This design was run with modified .lib files in place of the original ASAP7 PDK's. Gate delays, capacitances and power were changed (see the excerpt below), so these are not the results of the original ASAP7. The PDK's .lef, .gds and wire RC files are unchanged.

### src/rtl/patch_mac_endpoint.sv
`default_nettype none
// ============================================================================
// Module   : patch_mac_endpoint
// Purpose  : Xillybus 32-bit stream endpoint. Loads a kernel, takes the dot
//            product of each patch with it in a 3-stage MAC pipeline and
//            queues one Q-format result per patch on the read stream.
// Options  : PATCH_MAC_SATURATE_EN - saturate (rather than wrap) the result
//            when it is narrowed to 32 bits.
// Revision : 1.0 - initial release
// ============================================================================
module patch_mac_endpoint #(
    parameter int KLEN      = 9,
    parameter int FRAC_BITS = 16,
    parameter int OUT_DEPTH = 16
) (
    input  logic        bus_clk,
    input  logic        bus_rst_n,
    input  logic [31:0] user_w_write_kernel_32_data,
    input  logic        user_w_write_kernel_32_wren,
    output logic        user_w_write_kernel_32_full,
    input  logic        user_w_write_kernel_32_open,
    input  logic [31:0] user_w_write_patch_32_data,
    input  logic        user_w_write_patch_32_wren,
    output logic        user_w_write_patch_32_full,
    input  logic        user_w_write_patch_32_open,
    input  logic        user_r_read_32_rden,
    output logic [31:0] user_r_read_32_data,
    output logic        user_r_read_32_empty,
    output logic        user_r_read_32_eof,
    input  logic        user_r_read_32_open
);

    localparam int              c_kw    = $clog2(KLEN);
    localparam int              c_aw    = $clog2(OUT_DEPTH);
    localparam logic [c_kw-1:0] c_klast = c_kw'(KLEN - 1);
    localparam logic [c_aw:0]   c_depth = (c_aw + 1)'(OUT_DEPTH);

    logic [31:0]        r_kram [KLEN];
    logic [c_kw-1:0]    r_kidx;
    logic [c_kw-1:0]    r_pidx;
    logic               r_kloaded;

    logic               r_s1_v, r_s1_first, r_s1_last;
    logic [31:0]        r_s1_p, r_s1_k;
    logic               r_s2_v, r_s2_first, r_s2_last;
    logic signed [63:0] r_s2_prod;
    logic               r_s3_v, r_s3_last;
    logic signed [71:0] r_acc;

    logic [31:0]        r_fifo [OUT_DEPTH];
    logic [c_aw-1:0]    r_wr_ptr, r_rd_ptr;
    logic [c_aw:0]      r_count;
    logic [c_aw:0]      r_reserved;
    logic [31:0]        r_rd_data;
    logic               r_eof;
    logic               r_patch_open_d;
    logic               r_read_open_d;

    logic               w_pipe_busy;
    logic               w_kernel_full;
    logic               w_patch_full;
    logic               w_abort;
    logic               w_flush;
    logic               w_open_rise;
    logic               w_k_acc;
    logic               w_p_acc;
    logic               w_p_last;
    logic               w_push;
    logic               w_pop;
    logic               w_empty;
    logic               w_keep_s1;
    logic               w_keep_s2;
    logic               w_eof_cond;
    logic signed [63:0] w_pa, w_pb, w_prod;
    logic signed [71:0] w_prod_ext;
    logic [31:0]        w_result;
    logic [c_aw:0]      w_res_inc, w_res_dec;

    assign w_pipe_busy   = r_s1_v | r_s2_v | r_s3_v;
    assign w_kernel_full = (r_pidx != '0) || w_pipe_busy;
    assign w_patch_full  = !r_kloaded || (r_reserved == c_depth);
    assign w_abort       = r_patch_open_d && !user_w_write_patch_32_open;
    assign w_open_rise   = !r_patch_open_d && user_w_write_patch_32_open;
    assign w_flush       = r_read_open_d && !user_r_read_32_open;

    assign w_k_acc  = user_w_write_kernel_32_wren && user_w_write_kernel_32_open && !w_kernel_full;
    assign w_p_acc  = user_w_write_patch_32_wren && !w_patch_full && !w_abort;
    assign w_p_last = (r_pidx == c_klast);

    assign w_push  = r_s3_v && r_s3_last;
    assign w_empty = (r_count == '0) || r_eof;
    assign w_pop   = user_r_read_32_rden && !w_empty && !w_flush;

    // On abort, only words younger than the newest in-flight 'last' belong to
    // the partial patch; older words complete an already-reserved result.
    assign w_keep_s1 = !w_abort || r_s1_last;
    assign w_keep_s2 = !w_abort || r_s2_last || (r_s1_v && r_s1_last);

    assign w_eof_cond = !user_w_write_patch_32_open && (r_pidx == '0) &&
                        !w_pipe_busy && (r_count == '0);

    assign w_pa       = {{32{r_s1_p[31]}}, r_s1_p};
    assign w_pb       = {{32{r_s1_k[31]}}, r_s1_k};
    assign w_prod     = w_pa * w_pb;
    assign w_prod_ext = {{8{r_s2_prod[63]}}, r_s2_prod};

`ifdef PATCH_MAC_SATURATE_EN
    logic signed [71:0] w_shift;
    logic               w_ovf;
    assign w_shift  = r_acc >>> FRAC_BITS;
    assign w_ovf    = !((&w_shift[71:31]) || !(|w_shift[71:31]));
    assign w_result = w_ovf ? (w_shift[71] ? 32'h8000_0000 : 32'h7FFF_FFFF)
                            : w_shift[31:0];
`else
    assign w_result = 32'(r_acc >>> FRAC_BITS);
`endif

    assign w_res_inc = (c_aw + 1)'(w_p_acc && w_p_last);
    assign w_res_dec = w_flush ? r_count : (c_aw + 1)'(w_pop);

    // Storage arrays carry no reset; their contents are qualified by indices.
    always_ff @(posedge bus_clk) begin
        if (w_k_acc) begin
            r_kram[r_kidx] <= user_w_write_kernel_32_data;
        end
        if (w_push) begin
            r_fifo[r_wr_ptr] <= w_result;
        end
    end

    always_ff @(posedge bus_clk or negedge bus_rst_n) begin
        if (!bus_rst_n) begin
            r_kidx         <= '0;
            r_kloaded      <= 1'b0;
            r_pidx         <= '0;
            r_patch_open_d <= 1'b0;
            r_read_open_d  <= 1'b0;
        end else begin
            r_patch_open_d <= user_w_write_patch_32_open;
            r_read_open_d  <= user_r_read_32_open;
            if (w_k_acc) begin
                if (r_kidx == c_klast) begin
                    r_kidx    <= '0;
                    r_kloaded <= 1'b1;
                end else begin
                    r_kidx <= r_kidx + 1'b1;
                end
            end
            if (w_abort) begin
                r_pidx <= '0;
            end else if (w_p_acc) begin
                r_pidx <= w_p_last ? '0 : r_pidx + 1'b1;
            end
        end
    end

    always_ff @(posedge bus_clk or negedge bus_rst_n) begin
        if (!bus_rst_n) begin
            r_s1_v     <= 1'b0;
            r_s1_first <= 1'b0;
            r_s1_last  <= 1'b0;
            r_s1_p     <= '0;
            r_s1_k     <= '0;
            r_s2_v     <= 1'b0;
            r_s2_first <= 1'b0;
            r_s2_last  <= 1'b0;
            r_s2_prod  <= '0;
            r_s3_v     <= 1'b0;
            r_s3_last  <= 1'b0;
            r_acc      <= '0;
        end else begin
            r_s1_v <= w_p_acc;
            if (w_p_acc) begin
                r_s1_p     <= user_w_write_patch_32_data;
                r_s1_k     <= r_kram[r_pidx];
                r_s1_first <= (r_pidx == '0);
                r_s1_last  <= w_p_last;
            end

            r_s2_v <= r_s1_v && w_keep_s1;
            if (r_s1_v) begin
                r_s2_prod  <= w_prod;
                r_s2_first <= r_s1_first;
                r_s2_last  <= r_s1_last;
            end

            r_s3_v <= r_s2_v && w_keep_s2;
            if (r_s2_v && w_keep_s2) begin
                r_acc     <= r_s2_first ? w_prod_ext : r_acc + w_prod_ext;
                r_s3_last <= r_s2_last;
            end
        end
    end

    always_ff @(posedge bus_clk or negedge bus_rst_n) begin
        if (!bus_rst_n) begin
            r_wr_ptr   <= '0;
            r_rd_ptr   <= '0;
            r_count    <= '0;
            r_reserved <= '0;
            r_rd_data  <= '0;
            r_eof      <= 1'b0;
        end else begin
            if (w_push) begin
                r_wr_ptr <= r_wr_ptr + 1'b1;
            end
            // A flush drops everything queued; a same-cycle push survives it.
            if (w_flush) begin
                r_rd_ptr <= r_wr_ptr;
                r_count  <= (c_aw + 1)'(w_push);
            end else begin
                if (w_pop) begin
                    r_rd_ptr <= r_rd_ptr + 1'b1;
                end
                r_count <= r_count + (c_aw + 1)'(w_push) - (c_aw + 1)'(w_pop);
            end
            if (w_pop) begin
                r_rd_data <= r_fifo[r_rd_ptr];
            end
            r_reserved <= r_reserved + w_res_inc - w_res_dec;

            if (w_open_rise) begin
                r_eof <= 1'b0;
            end else if (w_eof_cond) begin
                r_eof <= 1'b1;
            end
        end
    end

    assign user_w_write_kernel_32_full = w_kernel_full;
    assign user_w_write_patch_32_full  = w_patch_full;
    assign user_r_read_32_data         = r_rd_data;
    assign user_r_read_32_empty        = w_empty;
    assign user_r_read_32_eof          = r_eof;

endmodule
`default_nettype wire

### config.mk
export PLATFORM = asap7
export DESIGN_NAME = patch_mac_endpoint
export DESIGN_NICKNAME = d
export VERILOG_FILES = /design/src/rtl/patch_mac_endpoint.sv
export SDC_FILE = /design/constraint.sdc
export NUM_CORES = 2
export LEC_CHECK = 0
export BC_NLDM_LIB_FILES = /design/modified/asap7sc7p5t_AO_RVT_FF_nldm_211120.lib /design/modified/asap7sc7p5t_INVBUF_RVT_FF_nldm_220122.lib /design/modified/asap7sc7p5t_OA_RVT_FF_nldm_211120.lib /design/modified/asap7sc7p5t_SIMPLE_RVT_FF_nldm_211120.lib /design/modified/asap7sc7p5t_SEQ_RVT_FF_nldm_220123.lib
export BUFFER_PORTS_ARGS = -buffer_cell BUFx2_ASAP7_75t_R
export CORE_AREA = 1 1 52 52.2
export CORNER = BC
export CTS_CLUSTER_SIZE = 20
export DETAILED_ROUTE_END_ITERATION = 8
export DIE_AREA = 0 0 53 53.2
export PLACE_DENSITY = 0.68
export SLEW_MARGIN = 20
export SYNTH_ARGS = -nofsm -noshare
export SYNTH_HDL_FRONTEND = slang
export SYNTH_SLANG_ARGS = --single-unit
export TNS_END_PERCENT = 1
### constraint.sdc
# times in ps, capacitances in fF
create_clock -name bus_clk -period 960 [get_ports bus_clk]
set_input_delay 0 -clock bus_clk [delete_from_list [all_inputs] [get_ports bus_clk]]
set_output_delay 0 -clock bus_clk [all_outputs]
set_load 2 [all_outputs]
### asap7_excerpts/config.mk
# Some lines of asap7/config.mk
# The design's config.mk overrides what is set with ?=.
export DONT_USE_CELLS          = *x1p*_ASAP7* *xp*_ASAP7*
export DONT_USE_CELLS          += SDF* ICG*
export MIN_ROUTING_LAYER       ?= M2
export MIN_CLK_ROUTING_LAYER   ?= M4
export MAX_ROUTING_LAYER       ?= M7
### asap7_excerpts/tech.lef
# Some lines of asap7/lef/asap7_tech_1x_201209.lef
LAYER M2
  TYPE ROUTING ;
  DIRECTION HORIZONTAL ;
  WIDTH 0.018 ;
  PITCH 0.045 0.036 ;
END M2
LAYER M3
  TYPE ROUTING ;
  DIRECTION VERTICAL ;
  PITCH 0.036 ;
  WIDTH 0.018 ;
END M3
LAYER M4
  TYPE ROUTING ;
  DIRECTION HORIZONTAL ;
  PITCH 0.048 ;
  WIDTH 0.024 ;
END M4
LAYER M5
  TYPE ROUTING ;
  DIRECTION VERTICAL ;
  PITCH 0.048 ;
  WIDTH 0.024 ;
END M5
LAYER M6
  TYPE ROUTING ;
  DIRECTION HORIZONTAL ;
  PITCH 0.064 ;
  WIDTH 0.032 ;
END M6
LAYER M7
  TYPE ROUTING ;
  DIRECTION VERTICAL ;
  PITCH 0.064 ;
  WIDTH 0.032 ;
  TYPE ROUTING ;
  DIRECTION VERTICAL ;
END M7
# Some lines of asap7/lef/asap7sc7p5t_28_R_1x_220121a.lef
SITE asap7sc7p5t
  CLASS CORE ;
  SIZE 0.054 BY 0.270 ;
END asap7sc7p5t
### asap7_excerpts/setRC.tcl
# Some lines of asap7/setRC.tcl
# Resistance in kohm and capacitance in fF, per um of wire. Final timing uses extracted values instead.
set_layer_rc -layer M2 -resistance 4.62311E-02 -capacitance 1.84542E-01
set_layer_rc -layer M3 -resistance 3.63251E-02 -capacitance 1.53955E-01
set_layer_rc -layer M4 -resistance 2.03083E-02 -capacitance 1.89434E-01
set_layer_rc -layer M5 -resistance 1.93005E-02 -capacitance 1.71593E-01
set_layer_rc -layer M6 -resistance 1.18619E-02 -capacitance 1.76146E-01
set_layer_rc -layer M7 -resistance 1.25311E-02 -capacitance 1.47030E-01
set_wire_rc -signal -resistance 3.23151E-02 -capacitance 1.73323E-01
set_wire_rc -clock -resistance 5.13971E-02 -capacitance 1.44549E-01
### asap7_excerpts/modified/cells.lib
/* Modified .lib (not the original ASAP7 values) */
/* An excerpt, not the whole library; the values are the modified ones that the flow read. It holds,
   for a selection of cell families, the type with the most total area after synthesis. Some cells
   of the worst setup path after layout are included. Some of that path's arcs have their delay
   table, with only the index points near the path's slews and loads. Of an arc's conditions, only
   those that set its delay on the path are kept. The other tables are samples, cut to their first
   index points. Units and nominal conditions, the same in each file, are given once. Everything
   else is left out. */
/* /design/modified/asap7sc7p5t_AO_RVT_FF_nldm_211120.lib (modified) */
library (asap7sc7p5t_AO_RVT_FF_nldm_211120) {
  delay_model : table_lookup;
  capacitive_load_unit (1,ff);
  leakage_power_unit : "1pW";
  time_unit : "1ps";
  voltage_unit : "1V";
  input_threshold_pct_fall : 50;
  input_threshold_pct_rise : 50;
  nom_voltage : 0.77;
  output_threshold_pct_fall : 50;
  output_threshold_pct_rise : 50;
  slew_lower_threshold_pct_fall : 10;
  slew_lower_threshold_pct_rise : 10;
  slew_upper_threshold_pct_fall : 90;
  slew_upper_threshold_pct_rise : 90;
  lu_table_template (delay_template_7x7_x1) {
    variable_1 : input_net_transition;
    variable_2 : total_output_net_capacitance;
  }
  cell (AO21x1_ASAP7_75t_R) {
    area : 0.08748;
    leakage_power () {
      value : 82.0151;
    }
    pin (Y) {
      direction : output;
      function : "(A1 * A2) + (B)";
      max_capacitance : 46.08;
      timing () {
        related_pin : "B";
        timing_sense : positive_unate;
        timing_type : combinational;
        when : "(!A1 * A2)";
        cell_fall (delay_template_7x7_x1) {
          index_1 ("5, 10");
          index_2 ("0.72, 1.44, 2.88");
          values ( \
            "7.94253, 9.09952, 11.1095", \
            "8.53337, 9.69126, 11.6953" \
          );
        }
      }
    }
    pin (A1) {
      direction : input;
      capacitance : 0.954812;
      rise_capacitance : 0.954812;
      fall_capacitance : 0.941859;
    }
    pin (A2) {
      direction : input;
      capacitance : 0.976626;
      rise_capacitance : 0.976626;
      fall_capacitance : 0.976362;
    }
    pin (B) {
      direction : input;
      capacitance : 0.977073;
      rise_capacitance : 0.9653;
      fall_capacitance : 0.977073;
    }
  }
}
/* /design/modified/asap7sc7p5t_INVBUF_RVT_FF_nldm_220122.lib (modified) */
library (asap7sc7p5t_INVBUF_RVT_FF_nldm_211120) {
  lu_table_template (delay_template_7x7_x1) {
    variable_1 : input_net_transition;
    variable_2 : total_output_net_capacitance;
  }
  cell (BUFx2_ASAP7_75t_R) {
    area : 0.0729;
    leakage_power () {
      value : 65.2339;
    }
    pin (Y) {
      direction : output;
      function : "A";
      max_capacitance : 92.16;
      timing () {
        related_pin : "A";
        timing_sense : positive_unate;
        timing_type : combinational;
        cell_rise (delay_template_7x7_x1) {
          index_1 ("5, 10");
          index_2 ("1.44, 2.88");
          values ( \
            "6.80149, 8.02727", \
            "7.61875, 8.84141" \
          );
        }
      }
    }
    pin (A) {
      direction : input;
      capacitance : 0.779007;
      rise_capacitance : 0.779007;
      fall_capacitance : 0.778553;
    }
  }
  cell (INVx1_ASAP7_75t_R) {
    area : 0.04374;
    leakage_power () {
      value : 21.2005;
    }
    pin (Y) {
      direction : output;
      function : "!A";
      max_capacitance : 46.08;
      timing () {
        related_pin : "A";
        timing_sense : negative_unate;
        timing_type : combinational;
        cell_rise (delay_template_7x7_x1) {
          index_1 ("10, 20, 40, 80");
          index_2 ("1.44, 2.88, 5.76");
          values ( \
            "5.43889, 7.80468, 12.5164", \
            "7.16385, 9.96607, 14.6803", \
            "9.53944, 13.2932, 18.9773", \
            "12.8899, 17.8938, 25.546" \
          );
        }
      }
    }
    pin (A) {
      direction : input;
      capacitance : 0.793111;
      rise_capacitance : 0.793066;
      fall_capacitance : 0.793111;
    }
  }
}
/* /design/modified/asap7sc7p5t_OA_RVT_FF_nldm_211120.lib (modified) */
library (asap7sc7p5t_OA_RVT_FF_nldm_211120) {
  lu_table_template (delay_template_7x7_x1) {
    variable_1 : input_net_transition;
    variable_2 : total_output_net_capacitance;
  }
  cell (OA21x2_ASAP7_75t_R) {
    area : 0.10206;
    leakage_power () {
      value : 62.7483;
    }
    pin (Y) {
      direction : output;
      function : "(A1 * B) + (A2 * B)";
      max_capacitance : 92.16;
    }
    pin (A1) {
      direction : input;
      capacitance : 0.636908;
      rise_capacitance : 0.628424;
      fall_capacitance : 0.636908;
    }
    pin (A2) {
      direction : input;
      capacitance : 0.667945;
      rise_capacitance : 0.667945;
      fall_capacitance : 0.667874;
    }
    pin (B) {
      direction : input;
      capacitance : 0.655411;
      rise_capacitance : 0.655411;
      fall_capacitance : 0.64813;
    }
  }
  cell (OAI21x1_ASAP7_75t_R) {
    area : 0.11664;
    pin (Y) {
      direction : output;
      function : "(!A1 * !A2) + (!B)";
      max_capacitance : 46.08;
      timing () {
        related_pin : "B";
        timing_sense : negative_unate;
        timing_type : combinational;
        when : "(!A1 * A2)";
        cell_rise (delay_template_7x7_x1) {
          index_1 ("5, 10");
          index_2 ("1.44, 2.88, 5.76");
          values ( \
            "3.38193, 4.61955, 6.97578", \
            "4.31727, 5.6376, 8.01564" \
          );
        }
      }
    }
    pin (A1) {
      direction : input;
      capacitance : 1.27639;
      rise_capacitance : 1.27639;
      fall_capacitance : 1.26167;
    }
    pin (A2) {
      direction : input;
      capacitance : 1.11129;
      rise_capacitance : 1.10994;
      fall_capacitance : 1.11129;
    }
    pin (B) {
      direction : input;
      capacitance : 1.42026;
      rise_capacitance : 1.41962;
      fall_capacitance : 1.42026;
    }
  }
}
/* /design/modified/asap7sc7p5t_SIMPLE_RVT_FF_nldm_211120.lib (modified) */
library (asap7sc7p5t_SIMPLE_RVT_FF_nldm_250407) {
  lu_table_template (delay_template_7x7) {
    variable_1 : input_net_transition;
    variable_2 : total_output_net_capacitance;
  }
  power_lut_template (power_template_7x7) {
    variable_1 : input_transition_time;
    variable_2 : total_output_net_capacitance;
  }
  cell (AND2x2_ASAP7_75t_R) {
    area : 0.08748;
    cell_leakage_power : 48.4364;
    leakage_power () {
      value : 48.4364;
    }
    pin (Y) {
      direction : output;
      function : "(A * B)";
      max_capacitance : 92.16;
    }
    pin (A) {
      direction : input;
      capacitance : 0.593803;
      rise_capacitance : 0.593803;
      fall_capacitance : 0.581948;
    }
    pin (B) {
      direction : input;
      capacitance : 0.605862;
      rise_capacitance : 0.604946;
      fall_capacitance : 0.605862;
    }
  }
  cell (AND3x1_ASAP7_75t_R) {
    area : 0.08748;
    pin (Y) {
      direction : output;
      function : "(A * B * C)";
      max_capacitance : 46.08;
      timing () {
        related_pin : "C";
        timing_sense : positive_unate;
        timing_type : combinational;
        cell_rise (delay_template_7x7) {
          index_1 ("5, 10");
          index_2 ("0.72, 1.44, 2.88");
          values ( \
            "12.5081, 14.4098, 17.6598", \
            "12.9969, 14.8951, 18.147" \
          );
        }
      }
    }
    pin (A) {
      direction : input;
      capacitance : 0.685988;
      rise_capacitance : 0.685043;
      fall_capacitance : 0.685988;
    }
    pin (B) {
      direction : input;
      capacitance : 0.643069;
      rise_capacitance : 0.643069;
      fall_capacitance : 0.63134;
    }
    pin (C) {
      direction : input;
      capacitance : 0.677688;
      rise_capacitance : 0.677688;
      fall_capacitance : 0.665152;
    }
  }
  cell (FAx1_ASAP7_75t_R) {
    area : 0.20412;
    cell_leakage_power : 84.3494;
    leakage_power () {
      value : 84.3494;
    }
    pin (CON) {
      direction : output;
      function : "(!A * !B) + (!A * !CI) + (!B * !CI)";
      max_capacitance : 46.08;
      internal_power () {
        related_pin : "CI";
        rise_power (power_template_7x7) {
          index_1 ("5, 10, 20");
          index_2 ("0.72, 1.44");
          values ( \
            "0.997919, 1.00479", \
            "0.983233, 0.994011", \
            "0.960126, 0.975845" \
          );
        }
      }
    }
    pin (SN) {
      direction : output;
      function : "(A * B * !CI) + (A * !B * CI) + (!A * B * CI) + (!A * !B * !CI)";
      max_capacitance : 46.08;
    }
    pin (A) {
      direction : input;
      capacitance : 3.08535;
      rise_capacitance : 3.08535;
      fall_capacitance : 3.08251;
    }
    pin (B) {
      direction : input;
      capacitance : 3.38539;
      rise_capacitance : 3.38045;
      fall_capacitance : 3.38539;
    }
    pin (CI) {
      direction : input;
      capacitance : 2.49345;
      rise_capacitance : 2.49005;
      fall_capacitance : 2.49345;
    }
  }
  cell (MAJx2_ASAP7_75t_R) {
    area : 0.13122;
    pin (Y) {
      direction : output;
      function : "(A * B) + (A * C) + (B * C)";
      max_capacitance : 92.16;
      timing () {
        related_pin : "B";
        timing_sense : positive_unate;
        timing_type : combinational;
        when : "(A * !C)";
        cell_fall (delay_template_7x7) {
          index_1 ("40, 80, 160");
          index_2 ("1.44, 2.88");
          values ( \
            "21.135, 22.9678", \
            "26.3922, 28.288", \
            "33.9729, 36.013" \
          );
        }
      }
    }
    pin (A) {
      direction : input;
      capacitance : 0.996734;
      rise_capacitance : 0.996734;
      fall_capacitance : 0.996272;
    }
    pin (B) {
      direction : input;
      capacitance : 1.88856;
      rise_capacitance : 1.87187;
      fall_capacitance : 1.88856;
    }
    pin (C) {
      direction : input;
      capacitance : 1.62636;
      rise_capacitance : 1.62251;
      fall_capacitance : 1.62636;
    }
  }
  cell (NAND2x1_ASAP7_75t_R) {
    area : 0.08748;
    cell_leakage_power : 71.5623;
    leakage_power () {
      value : 71.5623;
    }
    pin (Y) {
      direction : output;
      function : "(!A) + (!B)";
      max_capacitance : 46.08;
      timing () {
        related_pin : "A";
        timing_sense : negative_unate;
        timing_type : combinational;
        cell_rise (delay_template_7x7) {
          index_1 ("5, 10, 20");
          index_2 ("0.72, 1.44");
          values ( \
            "5.89375, 7.41547", \
            "7.13942, 8.67023", \
            "9.34367, 11.1651" \
          );
        }
      }
    }
    pin (A) {
      direction : input;
      capacitance : 1.5861;
      rise_capacitance : 1.5861;
      fall_capacitance : 1.53661;
    }
    pin (B) {
      direction : input;
      capacitance : 1.58841;
      rise_capacitance : 1.58604;
      fall_capacitance : 1.58841;
    }
  }
  cell (NOR2x1_ASAP7_75t_R) {
    area : 0.08748;
    cell_leakage_power : 38.5332;
    leakage_power () {
      value : 38.5332;
    }
    pin (Y) {
      direction : output;
      function : "(!A * !B)";
      max_capacitance : 46.08;
      internal_power () {
        related_pin : "B";
        rise_power (power_template_7x7) {
          index_1 ("5, 10");
          index_2 ("0.72, 1.44, 2.88");
          values ( \
            "0.769266, 0.787043, 0.801342", \
            "0.7495, 0.764243, 0.783672" \
          );
        }
      }
    }
    pin (A) {
      direction : input;
      capacitance : 1.3618;
      rise_capacitance : 1.31594;
      fall_capacitance : 1.3618;
    }
    pin (B) {
      direction : input;
      capacitance : 1.38024;
      rise_capacitance : 1.38024;
      fall_capacitance : 1.37779;
    }
  }
  cell (NOR3x1_ASAP7_75t_R) {
    area : 0.16038;
    pin (Y) {
      direction : output;
      function : "(!A * !B * !C)";
      max_capacitance : 46.08;
      timing () {
        related_pin : "B";
        timing_sense : negative_unate;
        timing_type : combinational;
        cell_rise (delay_template_7x7) {
          index_1 ("80, 160");
          index_2 ("11.52, 23.04, 46.08");
          values ( \
            "43.0357, 67.5418, 115.422", \
            "53.3338, 81.6488, 130.754" \
          );
        }
      }
    }
    pin (A) {
      direction : input;
      capacitance : 1.79404;
      rise_capacitance : 1.79404;
      fall_capacitance : 1.78815;
    }
    pin (B) {
      direction : input;
      capacitance : 1.74561;
      rise_capacitance : 1.68403;
      fall_capacitance : 1.74561;
    }
    pin (C) {
      direction : input;
      capacitance : 1.6965;
      rise_capacitance : 1.62821;
      fall_capacitance : 1.6965;
    }
  }
  cell (OR2x2_ASAP7_75t_R) {
    area : 0.08748;
    cell_leakage_power : 59.8074;
    leakage_power () {
      value : 59.8074;
    }
    pin (Y) {
      direction : output;
      function : "(A) + (B)";
      max_capacitance : 92.16;
    }
    pin (A) {
      direction : input;
      capacitance : 0.798025;
      rise_capacitance : 0.7805;
      fall_capacitance : 0.798025;
    }
    pin (B) {
      direction : input;
      capacitance : 0.795138;
      rise_capacitance : 0.795138;
      fall_capacitance : 0.794345;
    }
  }
  cell (OR3x1_ASAP7_75t_R) {
    area : 0.08748;
    pin (Y) {
      direction : output;
      function : "(A) + (B) + (C)";
      max_capacitance : 46.08;
      timing () {
        related_pin : "B";
        timing_sense : positive_unate;
        timing_type : combinational;
        cell_rise (delay_template_7x7) {
          index_1 ("20, 40");
          index_2 ("0.72, 1.44");
          values ( \
            "9.43809, 10.86", \
            "11.2864, 12.7042" \
          );
        }
      }
    }
    pin (A) {
      direction : input;
      capacitance : 0.908636;
      rise_capacitance : 0.908636;
      fall_capacitance : 0.906929;
    }
    pin (B) {
      direction : input;
      capacitance : 0.85233;
      rise_capacitance : 0.836029;
      fall_capacitance : 0.85233;
    }
    pin (C) {
      direction : input;
      capacitance : 0.898313;
      rise_capacitance : 0.880097;
      fall_capacitance : 0.898313;
    }
  }
  cell (TIEHIx1_ASAP7_75t_R) {
    area : 0.04374;
    cell_leakage_power : 0.579447;
    leakage_power () {
      value : 0.579447;
    }
    pin (H) {
      direction : output;
      function : "1";
    }
  }
  cell (XNOR2x2_ASAP7_75t_R) {
    area : 0.16038;
    cell_leakage_power : 115.774;
    leakage_power () {
      value : 115.774;
    }
    pin (Y) {
      direction : output;
      function : "(A * B) + (!A * !B)";
      max_capacitance : 92.16;
      timing () {
        related_pin : "A";
        timing_sense : non_unate;
        timing_type : combinational;
        cell_rise (delay_template_7x7) {
          index_1 ("5, 10");
          index_2 ("1.44, 2.88");
          values ( \
            "13.0632, 14.4917", \
            "13.7911, 15.223" \
          );
        }
      }
    }
    pin (A) {
      direction : input;
      capacitance : 1.63418;
      rise_capacitance : 1.6245;
      fall_capacitance : 1.63418;
    }
    pin (B) {
      direction : input;
      capacitance : 1.53165;
      rise_capacitance : 1.53165;
      fall_capacitance : 1.38651;
    }
  }
}
/* /design/modified/asap7sc7p5t_SEQ_RVT_FF_nldm_220123.lib (modified) */
library (asap7sc7p5t_SEQ_RVT_FF_nldm_220123) {
  lu_table_template (delay_template_7x7) {
    variable_1 : input_net_transition;
    variable_2 : total_output_net_capacitance;
  }
  power_lut_template (passive_power_template_7x1) {
    variable_1 : input_transition_time;
  }
  cell (DFFASRHQNx1_ASAP7_75t_R) {
    area : 0.37908;
    pin (QN) {
      direction : output;
      function : "IQN";
      max_capacitance : 46.08;
      timing () {
        related_pin : "CLK";
        timing_sense : non_unate;
        timing_type : rising_edge;
        cell_rise (delay_template_7x7) {
          index_1 ("10, 20");
          index_2 ("23.04, 46.08");
          values ( \
            "62.8362, 99.2646", \
            "64.4592, 100.895" \
          );
        }
      }
    }
    pin (CLK) {
      direction : input;
      capacitance : 0.533341;
      rise_capacitance : 0.533341;
      fall_capacitance : 0.533135;
    }
    pin (D) {
      direction : input;
      capacitance : 0.660835;
      rise_capacitance : 0.660835;
      fall_capacitance : 0.657742;
    }
    pin (RESETN) {
      direction : input;
      capacitance : 0.851084;
      rise_capacitance : 0.851084;
      fall_capacitance : 0.848321;
    }
    pin (SETN) {
      direction : input;
      capacitance : 1.23433;
      rise_capacitance : 1.23184;
      fall_capacitance : 1.23433;
    }
    ff (IQN,IQNN) {
      clear : "!SETN";
      clocked_on : "CLK";
      next_state : "!D";
      preset : "!RESETN";
    }
  }
  cell (DFFHQNx1_ASAP7_75t_R) {
    area : 0.2916;
    leakage_power () {
      value : 75.349;
    }
    pin (QN) {
      direction : output;
      function : "IQN";
      max_capacitance : 46.08;
    }
    pin (CLK) {
      direction : input;
      capacitance : 0.553331;
      rise_capacitance : 0.548496;
      fall_capacitance : 0.553331;
      internal_power () {
        when : "(!D * !QN)";
        fall_power (passive_power_template_7x1) {
          index_1 ("5, 10, 20");
          values ( \
            "1.33579, 1.325, 1.31541" \
          );
        }
      }
    }
    pin (D) {
      direction : input;
      capacitance : 0.658631;
      rise_capacitance : 0.658631;
      fall_capacitance : 0.656411;
    }
    ff (IQN,IQNN) {
      clocked_on : "CLK";
      next_state : "!D";
    }
  }
}
# results with the modified .lib
After elaboration in Yosys (flattened, before gate mapping)
Memories as Yosys holds them, arrays and structs flattened. A register that Yosys moved wholly into a read port is not among the register bits.
Index checks and enable logic that the tools add are counted.
Word-level totals
  bits in registers: 206
  memory bits (writable): 800
  output and inout bits: 36
  logic and storage cells: 95
  memories kept: 2
Memory list
  r_fifo: depth 16, width 32, read ports 1, clocked after memory_dff 1, write ports 1, RTL line 50  | logic [31:0] r_fifo [OUT_DEPTH];
  r_kram: depth 9, width 32, read ports 1, clocked after memory_dff 1, write ports 1, RTL line 38  | logic [31:0] r_kram [KLEN];
Operators by class
  add/sub/neg operators: 9
  $mul: 1
  equal/unequal tests: 3
  multiplexer cells: 15
  bitwise logic cells: 2
  reduce and logical (&&, ||, !) cells: 42
Operators with widths (number)
  $add A72 B64 Y72: 1
  $mux W72: 1
  $mul A32 B32 Y64: 1
  $mux W4: 6
  $logic_and A1 B1 Y1: 17
  $add A4 B1 Y4 const B: 4
  $logic_not A1 Y1: 12
  $add A5 B1 Y5: 2
  $mux W5: 2
  $eq A4 B4 Y1 const B: 2
  $logic_or A1 B1 Y1: 6
  $mux W1: 6
  $reduce_bool A2 Y1: 3
  $eq A5 B5 Y1 const B: 1
  $logic_not A5 Y1: 1
  $sub A5 B1 Y5: 1
  $sub A5 B5 Y5: 1
  $logic_not A4 Y1: 1
  $reduce_bool A4 Y1: 1
  $or A1 B1 Y1: 2
  $reduce_and A2 Y1: 1

Logic depth before layout (Yosys ltp)
  depth after elaboration: 8
  gate-level depth with buffers: 33
  mapped depth without buffers: 29

Least setup slack after synthesis
Ideal clock, no wire load.
  path type: register to register
  from: register r_s1_k[4], read port of r_kram
  to: register r_s2_prod[47]
  library setup time: 8.7 ps
  data arrival time: 547.0 ps
  setup slack: 404.3 ps
  stages on the path, launching flop included: 26
  cell sequence: DFFASRHQNx1 > BUFx2 > OR4x1 > OA21x2 > NOR2x1 > NOR3x1 > FAx1 > INVx1 > FAx1 > INVx1 > FAx1 > INVx1 > FAx1 > INVx1 > FAx1 > MAJx2 > MAJx2 > MAJx2 > MAJx2 > MAJx2 > MAJx2 > AO21x1 > OAI21x1 > OR3x1 > AND3x1 > OA211x2
Between the ends
  word-level cells in the longest chain between the ends: 1
Ends and longest elaborated chain
  start: declaration: RTL line 44  | logic [31:0] r_s1_p, r_s1_k;
  $mul A32 B32 Y64: RTL line 104  | assign w_prod = w_pa * w_pb;
  end signal: assignment: RTL line 182  | r_s2_prod <= w_prod;
  end: declaration: RTL line 46  | logic signed [63:0] r_s2_prod;
Every way passes these cells.
A chain may end at the register's enable or synchronous reset.

Final worst setup path
  from: register r_s1_p[31]
  to: register r_s2_prod[47]
Between the ends
  word-level cells in the longest chain between the ends: 1
Ends and longest elaborated chain
  start: declaration: RTL line 44
  start signal: assignment: RTL line 174  | r_s1_p <= user_w_write_patch_32_data;
  $mul A32 B32 Y64: RTL line 104
Every way passes these cells.

The excerpt's cells in the synthesized netlist
Cells by type
  DFFHQNx1: number 800, area 233.280 sq um
  FAx1: number 823, area 167.991 sq um
  NOR2x1: number 1095, area 95.791 sq um
  OA21x2: number 867, area 88.486 sq um
  DFFASRHQNx1: number 230, area 87.188 sq um
  INVx1: number 1869, area 81.750 sq um
  NAND2x1: number 806, area 70.509 sq um
  AO21x1: number 632, area 55.287 sq um
  BUFx2: number 701, area 51.103 sq um
  XNOR2x2: number 196, area 31.434 sq um
  AND2x2: number 337, area 29.481 sq um
  AND3x1: number 210, area 18.371 sq um
  OR2x2: number 181, area 15.834 sq um
  MAJx2: number 119, area 15.615 sq um
  OR3x1: number 154, area 13.472 sq um
  OAI21x1: number 82, area 9.564 sq um
  NOR3x1: number 6, area 0.962 sq um
  TIEHIx1: number 1, area 0.044 sq um
  other types (27): number 767, area 99.392 sq um
  all cells: number 9876, area 1165.554 sq um

Slew, load and delay along the final worst setup path
Loads are pin plus wire capacitance. Wire resistance can move a delay away from a plain table lookup.
Launch
  path type: register to register
  clock arrival at the launching flip-flop: 49.9 ps
Arcs
  DFFASRHQNx1: timing arc CLK->QN, transitions rise->rise, input wire delay 0.0 ps, slew at the input 12.2 ps, output load 36.18 fF, arc delay 79.2 ps
  NOR2x1: timing arc A->Y, transitions rise->fall, input wire delay 9.1 ps, slew at the input 145.1 ps, output load 28.77 fF, arc delay 91.9 ps
  NOR3x1: timing arc B->Y, transitions fall->rise, input wire delay 4.3 ps, slew at the input 138.9 ps, output load 28.81 fF, arc delay 87.5 ps
  FAx1: timing arc CI->SN, transitions rise->fall, input wire delay 4.3 ps, slew at the input 157.5 ps, output load 0.87 fF, arc delay 39.7 ps
  INVx1: timing arc A->Y, transitions fall->rise, input wire delay 0.0 ps, slew at the input 29.9 ps, output load 3.17 fF, arc delay 12.0 ps
  FAx1: timing arc A->SN, transitions rise->fall, input wire delay 0.2 ps, slew at the input 16.0 ps, output load 0.87 fF, arc delay 22.0 ps
  INVx1: timing arc A->Y, transitions fall->rise, input wire delay 0.0 ps, slew at the input 15.3 ps, output load 3.13 fF, arc delay 9.3 ps
  FAx1: timing arc A->SN, transitions rise->fall, input wire delay 0.2 ps, slew at the input 13.8 ps, output load 1.07 fF, arc delay 23.3 ps
  INVx1: timing arc A->Y, transitions fall->rise, input wire delay 0.1 ps, slew at the input 17.9 ps, output load 3.77 fF, arc delay 10.7 ps
  FAx1: timing arc B->SN, transitions rise->fall, input wire delay 0.6 ps, slew at the input 16.7 ps, output load 0.97 fF, arc delay 22.7 ps
  INVx1: timing arc A->Y, transitions fall->rise, input wire delay 0.1 ps, slew at the input 16.6 ps, output load 3.35 fF, arc delay 9.8 ps
  FAx1: timing arc A->SN, transitions rise->fall, input wire delay 0.4 ps, slew at the input 14.9 ps, output load 10.05 fF, arc delay 95.9 ps
  MAJx2: timing arc B->Y, transitions fall->fall, input wire delay 1.5 ps, slew at the input 146.1 ps, output load 1.97 fF, arc delay 33.3 ps
  MAJx2: timing arc C->Y, transitions fall->fall, input wire delay 0.3 ps, slew at the input 9.4 ps, output load 3.48 fF, arc delay 16.8 ps
  MAJx2: timing arc C->Y, transitions fall->fall, input wire delay 0.2 ps, slew at the input 11.2 ps, output load 1.74 fF, arc delay 15.1 ps
  MAJx2: timing arc C->Y, transitions fall->fall, input wire delay 0.1 ps, slew at the input 8.6 ps, output load 1.67 fF, arc delay 14.5 ps
  MAJx2: timing arc C->Y, transitions fall->fall, input wire delay 0.1 ps, slew at the input 8.4 ps, output load 1.02 fF, arc delay 13.7 ps
  AO21x1: timing arc B->Y, transitions fall->fall, input wire delay 0.1 ps, slew at the input 7.0 ps, output load 1.50 fF, arc delay 9.4 ps
  OAI21x1: timing arc B->Y, transitions fall->rise, input wire delay 0.1 ps, slew at the input 6.7 ps, output load 3.45 fF, arc delay 5.3 ps
  OR3x1: timing arc B->Y, transitions rise->rise, input wire delay 0.3 ps, slew at the input 25.3 ps, output load 0.90 fF, arc delay 10.2 ps
  AND3x1: timing arc C->Y, transitions rise->rise, input wire delay 0.1 ps, slew at the input 5.5 ps, output load 0.78 fF, arc delay 12.7 ps
  OA211x2: timing arc A2->Y, transitions rise->rise, input wire delay 0.1 ps, slew at the input 7.5 ps, output load 0.80 fF, arc delay 11.1 ps
End of the path
  data arrival time: 718.3 ps
  data required time: 1000.1 ps
  setup slack: 281.8 ps

# results with the modified .lib
==> results.toml <==
[worst_setup_path]
r2r-start = "r_s1_p[31]"
required_ps = 1000
crit_path_start_kind = "register"
rr_worst_depth = 21
worst-r2r-setup-slack_ps = 282
crit_end = "r_s2_prod[47]"
crit_fanout = 29
regToRegEndpoint = "r_s2_prod[47]"
crit_type = "register to register"
cp-startpoint = "r_s1_p[31]"
end_kind = "register"
crit_arrival_ps = 718

[clock_tree]
clock-root-buffer = "BUFx16f"
clock_path_buffers = 3
clk_latency_ps = 57
numCtsBuffers = 57
htree_levels = 2
clk_pin_slew_ps = 12
cts_sinks = 1030
cts_tree = "built"

[sta]
fin_tns_setup_ps = 0
period_minus_slack_ps = 678.2
slew_headroom_pct = -0.6707
fin_crit_sh_pct = 70.65
fmaxAchievable_mhz = 1474
finalClockSkew_ps = 11.28
worstMarginPinSlew_ps = 322.1
slew_viol_final = 8
setup_violations = 0
rsz0062_at_grt = "no"
finalHoldViolations = 0

[floorplanning]
rows = 189
start_util_pct = 44.85
core-area_mm2 = 0.002599
fp.dieH_um = 53.20
ioPinCount = 108
dieArea_mm2 = 0.002820
fp.dieW_um = 53

[global_routing]
grt_overflow = 0
grt_pass1_vias = 79634
grt_pass1_wl_mm = 42.87
grt_max_degree = 183
track_usage_pct = 11.74

[synthesis]
synth_flop_cell = "DFFHQNx1"
netlist_area_mm2 = 0.001166
yosysWarnings = 1
async_reset_ff_share_pct = 22.33
yosys.cell_types.count = 45
seq_area_frac_synth_pct = 27.49
ys_seq_elements = 1030
synth_area_per_cell_um2 = 0.1180
synth_most_common_cell = "INVx1"
synth.top_cells.by_count = "INVx1, NOR2x1, OA21x2"
synthCells = 9876
synth_top_area_share_pct = 20.01
synth_top_area_cell = "DFFHQNx1"
yosys-top-cells-area = "DFFHQNx1, FAx1, NOR2x1"

[finish]
n_antenna_cell = 0
drive_above_1_share_pct = 31.48
area_delta_synth_final_pct = 7.379
fin_area_mm2 = 0.001252
finalNetCount = 11401
stdcell_count = 11101
fin_util_pct = 48.16

[run]
maxCapViolations = 0

[placed_design]
gp_congestion = 0.5807
dp_hpwl_mm = 17.64
placed_cell_area_mm2 = 0.001160
port_buffers = 107
dp_cells = 10176

[detailed_routing]
wl_per_cell_um = 2.503
drc = 0
via_per_inst = 7.554
routed_wl_mm = 27.79
detail-route-antenna-nets = 0
vias = 83860
drt-initial-drc-count = 1923
first_pass_iters = 4

[run_status]
violations = "slew limit"
status = "complete, but fails checks"

[worst_hold_path]
hold_path_class = "input pin to register"
[cell type report]
class                           instances  area (µm²)
Tie cell                              230       10.06
Clock inverter                          5       1.662
Sequential cell                      1030       320.5
Multi-Input combinational cell       6273       713.0
Tap cell                              569       16.59
Inverter                             1869       81.78
Clock buffer                           80       26.13
Fill cell                           12476        1347
Timing Repair Buffer                 1045       81.87
[placed cells by master, fill, tap and decap left out, types with 54 or more instances in the layout]
cell | netlist | final
MAJx2 | 119 | 119
NOR2x1 | 1095 | 1092
OR2x2 | 181 | 181
OAI21x1 | 82 | 82
FAx1 | 823 | 823
NAND2x1 | 806 | 790
OA211x2 | 299 | 299
AOI21x1 | 157 | 157
BUFx3 | 0 | 80
AO21x1 | 632 | 632
AND2x2 | 337 | 337
XNOR2x2 | 196 | 196
BUFx24 | 0 | 54
DFFHQNx1 | 800 | 800
XOR2x2 | 141 | 141
TIEHIx1 | 1 | 230
OA21x2 | 867 | 867
DFFASRHQNx1 | 230 | 230
BUFx2 | 701 | 957
OR3x1 | 154 | 154
INVx1 | 1869 | 1867
AND3x1 | 210 | 210
[logic make-up (layout without fill, tap and decap cells)]
| logic type | Yosys count | count (layout) | synth area share [%] |
|---|---|---|---|
| fa+ha+maj | 942 | 942 | 15.75 |
| flops | 1030 | 1030 | 27.49 |
| simple gates | 2833 | 2833 | 21.40 |
| other cells | 1 | 230 | 0.003753 |
| xor+xnor | 341 | 341 | 4.697 |
| compound gates | 2157 | 2157 | 19.23 |
| buf+inv | 2572 | 2999 | 11.42 |
[metal layers]
| layer | wire [µm] | track usage (%) | vias to the layer above |
|---|---|---|---|
| M4 | 3004 | 1.925 | 448 |
| M3 | 14600 | 25.87 | 5704 |
| M6 | 2 | 0.002195 | 2 |
| M5 | 648 | 1.865 | 6 |
| M1 | - | - | 29714 |
| M2 | 9532 | 27.09 | 47986 |
| M7 | 7 | 0.02727 | - |
[worst max-delay path, cell delays in order, from the launching register on]
cell	delay, ps
DFFASRHQNx1	79
NOR2x1	92
NOR3x1	87
FAx1	40
INVx1	12
FAx1	22
INVx1	9
FAx1	23
INVx1	11
FAx1	23
INVx1	10
FAx1	96
MAJx2	33
MAJx2	17
MAJx2	15
MAJx2	15
MAJx2	14
AO21x1	9
OAI21x1	5
OR3x1	10
AND3x1	13
OA211x2	11
[registers in the layout, summed over array words and instances (netlist names), 5 cells and up]
signal               cells
r_kram                 288
r_s2_prod               48
r_s1_k                  32
r_count                  5
r_acc                   48
user_r_read_32_data     32
r_s1_p                  32
r_fifo                 512
r_reserved               5
[how the worst min path moves through the flow]
stage	start	end	slack, ps	cells past startpoint
6_report	user_w_write_kernel_32_data[28]	r_kram[4][28]	16	11
4_1_cts	user_w_write_kernel_32_data[9]	r_kram[0][9]	0.1	11
3_5_place_dp	user_w_write_patch_32_open	r_patch_open_d	4	1
5_1_grt	user_w_write_kernel_32_data[28]	r_kram[4][28]	12	11
2_1_floorplan	bus_rst_n	r_acc[0]	-10	0
3_3_place_gp	user_w_write_patch_32_open	r_patch_open_d	4	1
[repair_timing]
item | in CTS | in global routing
gates resized for setup | 0 | 0
hold endpoints to repair | 554 | 0
setup buffers | 0 | 0
hold buffers | 829 | 0
[per-stage QoR]
stage	hold slack [ps]	setup WS [ps]
finish	16.17	281.8
global route	11.87	269.3
CTS	0.1218	299.6
detailed placement	3.747	296.2
global placement	3.598	291.1
floorplan	-10.14	404.3
Power is not shown: default switching activity piles up to over one toggle a cycle in this logic, so the estimate is an artifact.
